### config.mk
export PLATFORM = ihp-sg13g2
export DESIGN_NAME = mux_rr_arbiter_flat
export DESIGN_NICKNAME = d
export VERILOG_FILES = /design/src/rtl/mux_rr_arbiter_if.sv /design/src/rtl/mux_rr_arbiter.sv /design/src/flat_wrapper.sv
export SDC_FILE = /design/constraint.sdc
export NUM_CORES = 1
export LEC_CHECK = 0
export BUFFER_PORTS_ARGS = -buffer_cell sg13g2_buf_2
export CAP_MARGIN = 10
export CORE_MARGIN = 20
export CORE_UTILIZATION = 40
export CTS_BUF_LIST = sg13g2_buf_2 sg13g2_buf_4 sg13g2_buf_8
export CTS_CLUSTER_SIZE = 5
export DETAILED_ROUTE_END_ITERATION = 6
export GPL_TIMING_DRIVEN = 0
export SLEW_MARGIN = 20
export SYNTH_ARGS = -nofsm -noshare
export SYNTH_HDL_FRONTEND = slang
export SYNTH_SLANG_ARGS = --single-unit
### constraint.sdc
create_clock -name clk -period 1.2 [get_ports clk]
set_input_delay 0.06 -clock clk [delete_from_list [all_inputs] [get_ports clk]]
set_output_delay 0.06 -clock clk [all_outputs]
set_load 0.02 [all_outputs]
### src/rtl/mux_rr_arbiter_if.sv
// Handshake bundle between the requesters and the 3-input mux arbiter.
// master drives requests and done; slave (the arbiter) drives grant, sel and busy.
interface mux_rr_arbiter_if;
  logic [2:0] req;
  logic       done;
  logic [2:0] grant;
  logic [2:0] sel;
  logic       busy;

  modport master (
    output req,
    output done,
    input  grant,
    input  sel,
    input  busy
  );

  modport slave (
    input  req,
    input  done,
    output grant,
    output sel,
    output busy
  );
endinterface

### src/rtl/mux_rr_arbiter.sv
// Round-robin owner arbiter for a shared 3-input mux, with a hold limit and a GAP cycle between owners.
// Grant appears one edge after a request; no backpressure, all outputs registered.
module mux_rr_arbiter #(
  parameter int unsigned MAX_HOLD = 8
) (
  input  logic            clk,
  input  logic            rst_n,
  mux_rr_arbiter_if.slave bus
);

  typedef enum logic [1:0] {
    ST_IDLE  = 2'd0,
    ST_GRANT = 2'd1,
    ST_GAP   = 2'd2
  } state_t;

  localparam logic [7:0] HOLD_LIM = 8'(MAX_HOLD);
  localparam logic [2:0] SEL_NONE = 3'b100;

  state_t     r_state, w_state_nxt;
  logic [2:0] r_grant, w_grant_nxt;
  logic [2:0] r_sel,   w_sel_nxt;
  logic       r_busy,  w_busy_nxt;
  logic [7:0] r_cnt,   w_cnt_nxt;
  logic [1:0] r_last,  w_last_nxt;

  logic [1:0] w_start;
  logic [1:0] w_win;
  logic       w_found;
  logic [2:0] w_pos;
  logic       w_exit;

  // Scan upward from the slot after the last owner, wrapping 2 -> 0.
  always_comb begin
    w_start = (r_last == 2'd2) ? 2'd0 : r_last + 2'd1;
    w_win   = 2'd0;
    w_found = 1'b0;
    w_pos   = 3'd0;
    for (int k = 0; k < 3; k++) begin
      w_pos = {1'b0, w_start} + 3'(k);
      if (w_pos >= 3'd3) begin
        w_pos = w_pos - 3'd3;
      end
      if (!w_found && bus.req[w_pos[1:0]]) begin
        w_found = 1'b1;
        w_win   = w_pos[1:0];
      end
    end
  end

  // r_last always holds the current owner while in GRANT.
  assign w_exit = bus.done || !bus.req[r_last] || (r_cnt == HOLD_LIM);

  always_comb begin
    w_state_nxt = r_state;
    w_grant_nxt = 3'b000;
    w_sel_nxt   = SEL_NONE;
    w_busy_nxt  = 1'b0;
    w_cnt_nxt   = r_cnt;
    w_last_nxt  = r_last;
    case (r_state)
      ST_IDLE: begin
        if (w_found) begin
          w_state_nxt = ST_GRANT;
          w_grant_nxt = 3'b001 << w_win;
          w_sel_nxt   = {1'b0, w_win};
          w_busy_nxt  = 1'b1;
          w_cnt_nxt   = 8'd1;
          w_last_nxt  = w_win;
        end
      end
      ST_GRANT: begin
        if (w_exit) begin
          w_state_nxt = ST_GAP;
        end else begin
          w_grant_nxt = r_grant;
          w_sel_nxt   = r_sel;
          w_busy_nxt  = 1'b1;
          if (r_cnt != 8'hFF) begin
            w_cnt_nxt = r_cnt + 8'd1;
          end
        end
      end
      ST_GAP: begin
        w_state_nxt = ST_IDLE;
      end
      default: begin
        w_state_nxt = ST_IDLE;
      end
    endcase
  end

  always_ff @(posedge clk or negedge rst_n) begin
    if (!rst_n) begin
      r_state <= ST_IDLE;
      r_grant <= 3'b000;
      r_sel   <= SEL_NONE;
      r_busy  <= 1'b0;
      r_cnt   <= 8'd0;
      r_last  <= 2'd2;
    end else begin
      r_state <= w_state_nxt;
      r_grant <= w_grant_nxt;
      r_sel   <= w_sel_nxt;
      r_busy  <= w_busy_nxt;
      r_cnt   <= w_cnt_nxt;
      r_last  <= w_last_nxt;
    end
  end

  assign bus.grant = r_grant;
  assign bus.sel   = r_sel;
  assign bus.busy  = r_busy;

endmodule

### src/flat_wrapper.sv
// flat-port wrapper written by rule: the top's interface ports become plain ports
module mux_rr_arbiter_flat 
#(
  parameter int unsigned MAX_HOLD = 8
)
  (clk, rst_n, bus_req, bus_done, bus_grant, bus_sel, bus_busy);
  mux_rr_arbiter_if bus_i ();
  input  logic clk;
  input  logic rst_n;
  input wire logic [$bits(bus_i.req)-1:0] bus_req;
  input wire logic [$bits(bus_i.done)-1:0] bus_done;
  output wire logic [$bits(bus_i.grant)-1:0] bus_grant;
  output wire logic [$bits(bus_i.sel)-1:0] bus_sel;
  output wire logic [$bits(bus_i.busy)-1:0] bus_busy;
  assign bus_i.req = bus_req;
  assign bus_i.done = bus_done;
  assign bus_grant = bus_i.grant;
  assign bus_sel = bus_i.sel;
  assign bus_busy = bus_i.busy;
  mux_rr_arbiter #(.MAX_HOLD(MAX_HOLD)) u_core (.clk(clk), .rst_n(rst_n), .bus(bus_i));
endmodule
==> impl_metrics.json, run 1 <==
{
  "antenna_found_initial": 0,
  "ys.flop_type": "dfrbpq_1",
  "drv_cap": 0,
  "wl_metal2_um": 1640,
  "grt_max_degree": 9,
  "path_max_fanout": 5,
  "core_area_sq_mm": 0.00383,
  "rows": 16,
  "overflow": 0,
  "grt_use_total_pct": 3.89,
  "drc": 0,
  "status": "complete, no violations",
  "antenna_cells": 0,
  "p_leak_uw": 0.122,
  "yosysUniqueCellTypes": 25,
  "timing.rr.end": "u_core.r_cnt[0]",
  "post-route-util_pct": 52.9,
  "start_util_pct": 42.6,
  "yosys_register_bits": 17,
  "dr_wl_metal3_um": 1270,
  "hold_violations": 0,
  "yosysWarnings": 1,
  "routed_wl_um": 3000,
  "setup_violations": 0,
  "drv_fanout": 0,
  "antenna_left": 0,
  "avgSynthCellArea_sq_um": 16.3,
  "clk_transition_reported_paths_ns": 0.06,
  "vias_per_cell": 5.99,
  "maxSlewHeadroom_pct": 79.8,
  "synth_most_common_cell": "dfrbpq_1",
  "cts_tree": "built",
  "grt_pass1_vias": 762,
  "drt_iter0_markers": 62,
  "skew_ns": 0.00725,
  "hold_path_class": "in2async",
  "cp-end-kind": "flop",
  "synth_top_area_share_pct": 51.1,
  "arrival_ns": 1.24,
  "synth_cells": 100,
  "clkSinkCount": 17,
  "rr_worst_depth": 7,
  "rsz0062_at_grt": "yes",
  "syn_nets": 106,
  "firstDrtPassIters": 4,
  "grt_pass1_wl_um": 4530,
  "vdd_drop_max_mv": 9.25,
  "synthTopCellsByArea": "dfrbpq_1, nand3_1, nor3_1",
  "io_pins": 13,
  "via_count": 863,
  "fmax_mhz": 865,
  "fin_nets": 149,
  "layoutNonFillerInstCount": 144,
  "drive_gt1_share_pct": 22.2,
  "power.density_mw_per_mm2": 920,
  "synthTopCellsByCount": "dfrbpq_1, nand3_1, nor3_1",
  "drt-wirelength-per-cell_um": 20.8,
  "total_power_uw": 1860,
  "nWellTaps": 0,
  "finalMaxSlewViolations": 0,
  "dp_hpwl_um": 2020,
  "numPortBuffers": 12,
  "fin_crit_ns": 1.16,
  "die_x_um": 104,
  "worstSetupPathType": "reg2reg",
  "worstPathRequired_ns": 1.28,
  "fin_crit_sh_pct": 96.3,
  "r2r_start": "u_core.r_state[0]",
  "cts-root-buf": "buf_2",
  "die-area_sq_mm": 0.0108,
  "worstMarginPinSlew_ns": 0.506,
  "syn_area_sq_mm": 0.00163,
  "area_growth_pct": 24.2,
  "worstSetupStartpointType": "flop",
  "clk_latency_ns": 0.19,
  "synth_seq_area_share_pct": 51.1,
  "placed_cells": 116,
  "yosysTopAreaCell": "dfrbpq_1",
  "die_height_um": 104,
  "cts_buffers": 5,
  "routabilityCongestion": 0.468,
  "reg2reg_slack_ns": 0.04,
  "clk_path_buf_depth": 2,
  "htreeDepth": 2,
  "route.metal4.wl_um": 92
}
[area by class of cell]
| cell class | instances | area (sq um) |
|---|---|---|
| Clock buffer | 5 | 45.4 |
| Fill cell | 224 | 1810 |
| Multi-Input combinational cell | 72 | 740 |
| Buffer | 4 | 30.8 |
| Inverter | 7 | 38.1 |
| Clock inverter | 3 | 16.3 |
| Sequential cell | 17 | 846 |
| Timing Repair Buffer | 36 | 310 |
[cell families (layout without fill, tap and decap cells)]
| family | after synthesis | in the layout | share of synthesized area [%] |
|---|---|---|---|
| AOI/OAI and AO/OA | 20 | 20 | 12.8 |
| buffers and inverters | 11 | 55 | 4.23 |
| DFF | 17 | 17 | 51.1 |
| muxes | 3 | 3 | 3.34 |
| and+or+nand+nor | 49 | 49 | 28.6 |
[per-stage QoR]
| step | cell area (sq um) | worst slack [ns] | hold slack, ns | setup TNS (ns) |
|---|---|---|---|---|
| detailed placement | 1770 | -0.203 | 0.237 | -1.54 |
| global route | 2030 | -0.0384 | 0.0214 | -0.0832 |
| global placement | 1740 | -0.129 | 0.269 | -1.38 |
| floorplan | 1630 | 0.0815 | 0.157 | 0 |
| CTS | 1890 | 0.00614 | 0.0373 | 0 |
| finish | 2030 | 0.0445 | 0.0436 | 0 |
[critical path, stage by stage (launching register included)]
cell and delay [ns]:
dfrbpq_2 0.21, nor2b_2 0.12, nand2b_1 0.08, nor4_2 0.16
buf_2 0.14, buf_2 0.09, a21o_1 0.13, mux2_1 0.11
[flip-flops by register name, indices dropped and copies added (netlist names)]
register	flops
u_core.bus.grant	1
u_core.r_state	2
u_core.r_last	2
u_core.r_cnt	8
u_core.bus.sel	3
u_core.bus.busy	1
[layout by cell type (no fill, tap or decap)]
cell / netlist / layout
o21ai_1: 6 / 6
a221oi_1: 1 / 1
nor2_1: 7 / 7
nor2b_1: 1 / 1
nand4_1: 1 / 1
nand2_1: 5 / 5
or2_1: 3 / 3
nand2b_1: 5 / 5
and2_1: 2 / 2
a21o_1: 5 / 5
dfrbpq_1: 17 / 10
and4_1: 3 / 3
buf_4: 0 / 1
nor2b_2: 1 / 1
mux2_1: 3 / 3
or3_1: 1 / 1
buf_1: 3 / 23
buf_8: 0 / 1
nand3_1: 9 / 9
nor4_2: 1 / 2
inv_1: 7 / 10
dfrbpq_2: 0 / 7
a21oi_1: 6 / 6
buf_2: 1 / 20
and3_1: 1 / 1
a22oi_1: 2 / 2
nor3_1: 8 / 8
[repair_timing]
action                                 in CTS  in global routing
hold buffers                                0                  0
setup endpoints to repair                  12                 11
setup buffers                               4                 16
pin swaps                                   2                  7
endpoints found under the hold margin       0                  0
gates resized for setup                     7                  6
[layer usage]
metal / GRT usage, % / vias to the layer above / part of all wire [%]
Metal3: 5.85 / 30 / 42
Metal2: 10.3 / 381 / 55
Metal4: 0 / 0 / 3.1
Metal1: - / 452 / -
Metal5: 0 / - / 0
[worst max path at each step]
stage | start | to | cells after the start | slack [ns]
global route | u_core.r_state[0] | u_core.r_cnt[0] | 7 | -0.04
global placement | u_core.r_state[0] | u_core.bus.sel[2] | 5 | -0.13
CTS | u_core.r_state[0] | u_core.r_cnt[4] | 8 | 0.006
finish | u_core.r_state[0] | u_core.r_cnt[0] | 7 | 0.04
floorplan | u_core.r_state[0] | u_core.r_cnt[5] | 5 | 0.08
detailed placement | u_core.r_state[0] | u_core.r_cnt[4] | 8 | -0.20
[power by group]
part           switching (uW)  internal (uW)  total, uW
combinational             303            264        567
clock                     133           90.3        224
sequential               81.8            993       1070
total                     518           1350       1860
No activity file was read; power rests on OpenSTA's default activity.
==> run 2, diff against run 1 <==
SETUP_SLACK_MARGIN = 0.2   (was not set)
==> impl_metrics.json, run 2 (synthesis gave the netlist of run 1 again) <==
{
  "setup_violations": 0,
  "total_power_uw": 1960,
  "drc": 0,
  "drv_cap": 0,
  "fmax_mhz": 864,
  "rsz0062_at_grt": "yes",
  "crit_chain": "nor4_2, and4_1, nor4_2, buf_2, buf_8, a21o_1, mux2_1",
  "wl_metal2_um": 1960,
  "largest_reg_flops": 8,
  "die_x_um": 104,
  "maxSlewHeadroom_pct": 88.0,
  "grt_max_degree": 9,
  "drt-wirelength-per-cell_um": 23.8,
  "worstSetupStartpointType": "flop",
  "antenna_cells": 0,
  "overflow": 0,
  "clk_path_buf_depth": 2,
  "vdd_drop_max_mv": 4.87,
  "core_area_sq_mm": 0.00383,
  "clk_latency_ns": 0.19,
  "firstDrtPassIters": 4,
  "fin_crit_sh_pct": 96.5,
  "hold_violations": 0,
  "htreeDepth": 2,
  "via_count": 873,
  "rows": 16,
  "tns_ns": 0,
  "start_util_pct": 42.6,
  "crit_path_frequent_cell": "nor4_2",
  "hold_path_class": "in2async",
  "finalMaxSlewViolations": 0,
  "drt_iter0_markers": 51,
  "drive_gt1_share_pct": 30.3,
  "clkSinkCount": 17,
  "route.metal4.wl_um": 189,
  "worstPathRequired_ns": 1.28,
  "drv_fanout": 0,
  "cts_tree": "built",
  "cts-root-buf": "buf_2",
  "p_leak_uw": 0.117,
  "critPathSlowestCell": "dfrbpq_2",
  "clk_transition_reported_paths_ns": 0.06,
  "antenna_left": 0,
  "worstMarginPinSlew_ns": 0.301,
  "area_growth_pct": 31.0,
  "final_cell_mix": "buf_1, buf_2, inv_1",
  "fin_crit_ns": 1.16,
  "worstSetupPathType": "reg2reg",
  "routed_wl_um": 3450,
  "power.density_mw_per_mm2": 916,
  "cts_buffers": 5,
  "regMostFlops": "u_core.r_cnt",
  "io_pins": 13,
  "path_max_fanout": 4,
  "dp_slack_ns": -0.261,
  "grt_pass1_vias": 862,
  "vias_per_cell": 6.02,
  "cp_num_buf_inv": 2,
  "die_height_um": 104,
  "nWellTaps": 0,
  "critical_path.max_stage_delay_ns": 0.21,
  "grt_use_total_pct": 4.55,
  "grt_pass1_wl_um": 5340,
  "numPortBuffers": 12,
  "dr_wl_metal3_um": 1300,
  "die-area_sq_mm": 0.0108,
  "cp-end-kind": "flop",
  "arrival_ns": 1.24,
  "finalWorstSetupSlack_ns": 0.0421,
  "routabilityCongestion": 0.477,
  "skew_ns": 0.00775,
  "antenna_found_initial": 0,
  "fin_nets": 150,
  "path_delay_family": "simple AND/OR/NAND/NOR gates",
  "status": "complete, no violations",
  "dp_hpwl_um": 2270
}
run 2: cell types whose count changed in the layout (fill, tap and decap cells not counted), moves of 2 or more:
cell / change
nand2_1: -3
buf_8: +2
nand2_2: +3
dfrbpq_2: +2
nor3_2: +2
dfrbpq_1: -2
buf_1: -2
nor3_1: -2
run 2: through the flow:
stage               std cells  hold slack, ns  area, sq um  utilization (%)
global placement          112           0.281         1750             45.7
floorplan                 100           0.157         1640                -
CTS                       140          0.0362         2080             54.2
global route              145          0.0258         2140             55.8
detailed placement        116           0.238         1780             46.4
finish                    145          0.0406         2140             55.8
run 2: routing by layer:
| layer | GRT usage, % | part of all wire [%] | vias up |
|---|---|---|---|
| Metal1 | - | - | 452 |
| Metal2 | 12.5 | 57 | 390 |
| Metal3 | 6.49 | 38 | 31 |
| Metal4 | 0 | 5.5 | 0 |
| Metal5 | 0 | 0 | - |
run 2: area by class of cell:
class,instances,area [sq um]
Inverter,7,38.1
Clock inverter,3,16.3
Fill cell,219,1690
Clock buffer,5,45.4
Sequential cell,17,849
Buffer,4,45.4
Multi-Input combinational cell,72,775
Timing Repair Buffer,37,368
run 2: final timing paths:
kind	startpoint	end	slack, ns	cells past startpoint
max	u_core.r_cnt[5]	u_core.r_cnt[0]	0.04	7
min	rst_n	u_core.r_last[1]	0.04	1
max reg2reg	u_core.r_cnt[5]	u_core.r_cnt[0]	0.04	7
min reg2reg	u_core.bus.grant[0]	u_core.bus.grant[0]	0.29	2
max in group asynchronous	rst_n	u_core.r_cnt[7]	0.86	2
min in group clk	bus_req[2]	u_core.r_last[1]	0.14	4
run 2: what timing repair did:
action / 4_1_cts / 5_1_grt
endpoints found under the setup margin: 14 / 15
resized for setup: 19 / 5
pin swaps: 8 / 4
cloned: 0 / 0
setup buffers: 16 / 5
hold buffers: 0 / 0
run 2: worst reg2reg max path: stages, from the launching register on:
cell and delay [ns]:
dfrbpq_2 0.21, nor4_2 0.16, and4_1 0.18, nor4_2 0.05, buf_2 0.11, buf_8 0.09
a21o_1 0.13, mux2_1 0.12
run 2: report_power, final:
part	switching [uW]	total [uW]	internal [uW]
Sequential	68.9	1070	997
Combinational	349	661	312
Clock	141	232	90.5
==> run 3, diff against run 2 <==
ABC_AREA = 1   (was not set)
==> impl_metrics.json, run 3 <==
{
  "rr_worst_depth": 11,
  "core_area_sq_mm": 0.00441,
  "via_count": 1039,
  "hold_violations": 0,
  "syn_area_sq_mm": 0.00192,
  "worstPathRequired_ns": 1.29,
  "synthTopCellsByCount": "nand2_1, dfrbpq_1, inv_1, nor2_1, nor3_1",
  "worstMarginPinSlew_ns": 0.228,
  "synth_most_common_cell": "nand2_1",
  "start_util_pct": 43.5,
  "drt_iter0_markers": 65,
  "reg2reg_slack_ns": 0.02,
  "drv_cap": 0,
  "cp-end-kind": "flop",
  "drv_fanout": 0,
  "nWellTaps": 0,
  "cp.depth": 11,
  "avgSynthCellArea_sq_um": 13.3,
  "yosysTopAreaCell": "dfrbpq_1",
  "fin_crit_ns": 1.18,
  "p_leak_uw": 0.132,
  "setup_violations": 0,
  "arrival_ns": 1.27,
  "dr_wl_metal3_um": 1620,
  "maxSlewHeadroom_pct": 90.9,
  "grt_max_degree": 9,
  "nFillCells": 247,
  "synthTopCellsByArea": "dfrbpq_1, nand2_1, nor2_1",
  "io_pins": 13,
  "fin_crit_sh_pct": 98.3,
  "rows": 17,
  "antenna_left": 0,
  "skew_ns": 0.0133,
  "fin_nets": 202,
  "antenna_found_initial": 0,
  "route.metal4.wl_um": 184,
  "drive_gt1_share_pct": 42.6,
  "die_x_um": 109,
  "critical_path.max_stage_delay_ns": 0.21,
  "cts_buffers": 5,
  "firstDrtPassIters": 4,
  "htreeDepth": 2,
  "drc": 0,
  "timing.rr.end": "u_core.r_cnt[7]",
  "antenna_cells": 0,
  "final_cell_mix": "nand2_2, buf_2, buf_1",
  "synth_seq_area_share_pct": 43.4,
  "path_max_fanout": 8,
  "yosysUniqueCellTypes": 23,
  "clk_latency_ns": 0.20,
  "hold_path_class": "in2async",
  "largest_reg_flops": 8,
  "synth_top_area_share_pct": 43.4,
  "vias_per_cell": 5.27,
  "vdd_drop_max_mv": 7.92,
  "wl_metal2_um": 1950,
  "routed_wl_um": 3760,
  "regMostFlops": "u_core.r_cnt",
  "clk_transition_reported_paths_ns": 0.07,
  "ys.flop_type": "dfrbpq_1",
  "clk_path_buf_depth": 2,
  "synth_cells": 144,
  "fmax_mhz": 848,
  "critPathSlowestCell": "dfrbpq_2",
  "syn_nets": 150,
  "worstSetupStartpointType": "flop",
  "grt_pass1_vias": 1006,
  "r2r_start": "u_core.r_last[1]",
  "dp_slack_ns": -0.296,
  "overflow": 0,
  "dp_hpwl_um": 2430,
  "crit_chain": "buf_16, buf_16, buf_1, nand3_1, nor2b_2, nand2_2, o21ai_1, o21ai_1, buf_2, nand2_1, nand2_1",
  "clkSinkCount": 17,
  "yosys_register_bits": 17,
  "worstSetupPathType": "reg2reg",
  "area_growth_pct": 34.0,
  "die-area_sq_mm": 0.0119,
  "power.density_mw_per_mm2": 1020,
  "finalWorstSetupSlack_ns": 0.0201,
  "die_height_um": 109,
  "numPortBuffers": 12,
  "rsz0062_at_grt": "yes",
  "grt_use_total_pct": 4.36,
  "drt-wirelength-per-cell_um": 19.1,
  "layoutNonFillerInstCount": 197,
  "status": "complete, no violations",
  "cp_num_buf_inv": 4,
  "worst_hold_slack_ns": 0.0512,
  "cts_tree": "built",
  "yosysWarnings": 1,
  "finalMaxSlewViolations": 0,
  "placed_cells": 159,
  "routabilityCongestion": 0.516,
  "grt_pass1_wl_um": 5880,
  "path_delay_family": "buffers and inverters",
  "cts-root-buf": "buf_2"
}
run 3: layout make-up:
class	count	area, sq um	area share (%)
clock buffers	5	45.4	1.76
multi-input cells	103	1020	39.6
flip-flops and latches	17	838	32.6
clock inverters	3	16.3	0.635
plain buffers	3	59.9	2.33
inverters	21	160	6.21
repair buffers	45	434	16.9
run 3: worst reg2reg max path: stages, from the launching register on:
cell and delay (ns):
dfrbpq_2 0.21, buf_16 0.08, buf_16 0.07, buf_1 0.07, nand3_1 0.04, nor2b_2 0.12, nand2_2 0.08, o21ai_1 0.14
o21ai_1 0.09, buf_2 0.12, nand2_1 0.04, nand2_1 0.04
run 3: repair_timing:
item	4_1_cts	5_1_grt
endpoints found under the setup margin	17	17
setup buffers	20	10
resized for setup	23	27
hold endpoints to repair	0	0
hold buffers	0	0
pin swaps	7	15
run 3: per-layer routing:
| metal | global-route usage (%) | part of all wire [%] | vias up |
|---|---|---|---|
| Metal2 | 11.1 | 52 | 442 |
| Metal1 | - | - | 569 |
| Metal3 | 6.75 | 43 | 28 |
| Metal4 | 0.160 | 4.9 | 0 |
| Metal5 | 0 | 0 | - |
run 3: kinds of logic (layout without fill, tap and decap cells):
| group | count (synthesis) | count (layout) | synth area share, % |
|---|---|---|---|
| flip-flops | 17 | 17 | 43.4 |
| AND/OR/NAND/NOR | 94 | 94 | 41.8 |
| buffers and inverters | 24 | 77 | 10.3 |
| AO/OA/AOI/OAI | 9 | 9 | 4.54 |
run 3: per-stage QoR:
step	TNS (ns)	power, uW	instance area (sq um)	utilization, %
after detailed placement	-2.21	1930	2050	46.5
after CTS	0	2450	2390	54.2
after floorplan	0	1700	1920	-
final	0	2630	2570	58.3
after global routing	-0.654	2790	2570	58.3
after global placement	-0.205	1900	2030	46.0
run 3: worst max path at each step:
stage	end	slack, ns	startpoint
after floorplan	u_core.r_cnt[2]	0.17	u_core.r_last[1]
after global placement	u_core.r_cnt[5]	-0.04	u_core.r_state[0]
after detailed placement	u_core.r_cnt[2]	-0.30	u_core.r_last[1]
after CTS	u_core.r_cnt[7]	0.04	u_core.r_last[1]
after global routing	u_core.r_cnt[5]	-0.09	u_core.r_last[1]
final	u_core.r_cnt[7]	0.02	u_core.r_last[1]
run 3: report_power, final:
| group | total, uW | switching [uW] | internal (uW) |
|---|---|---|---|
| sequential | 1090 | 80.1 | 1010 |
| clock | 229 | 139 | 90.4 |
| combinational | 1310 | 701 | 608 |
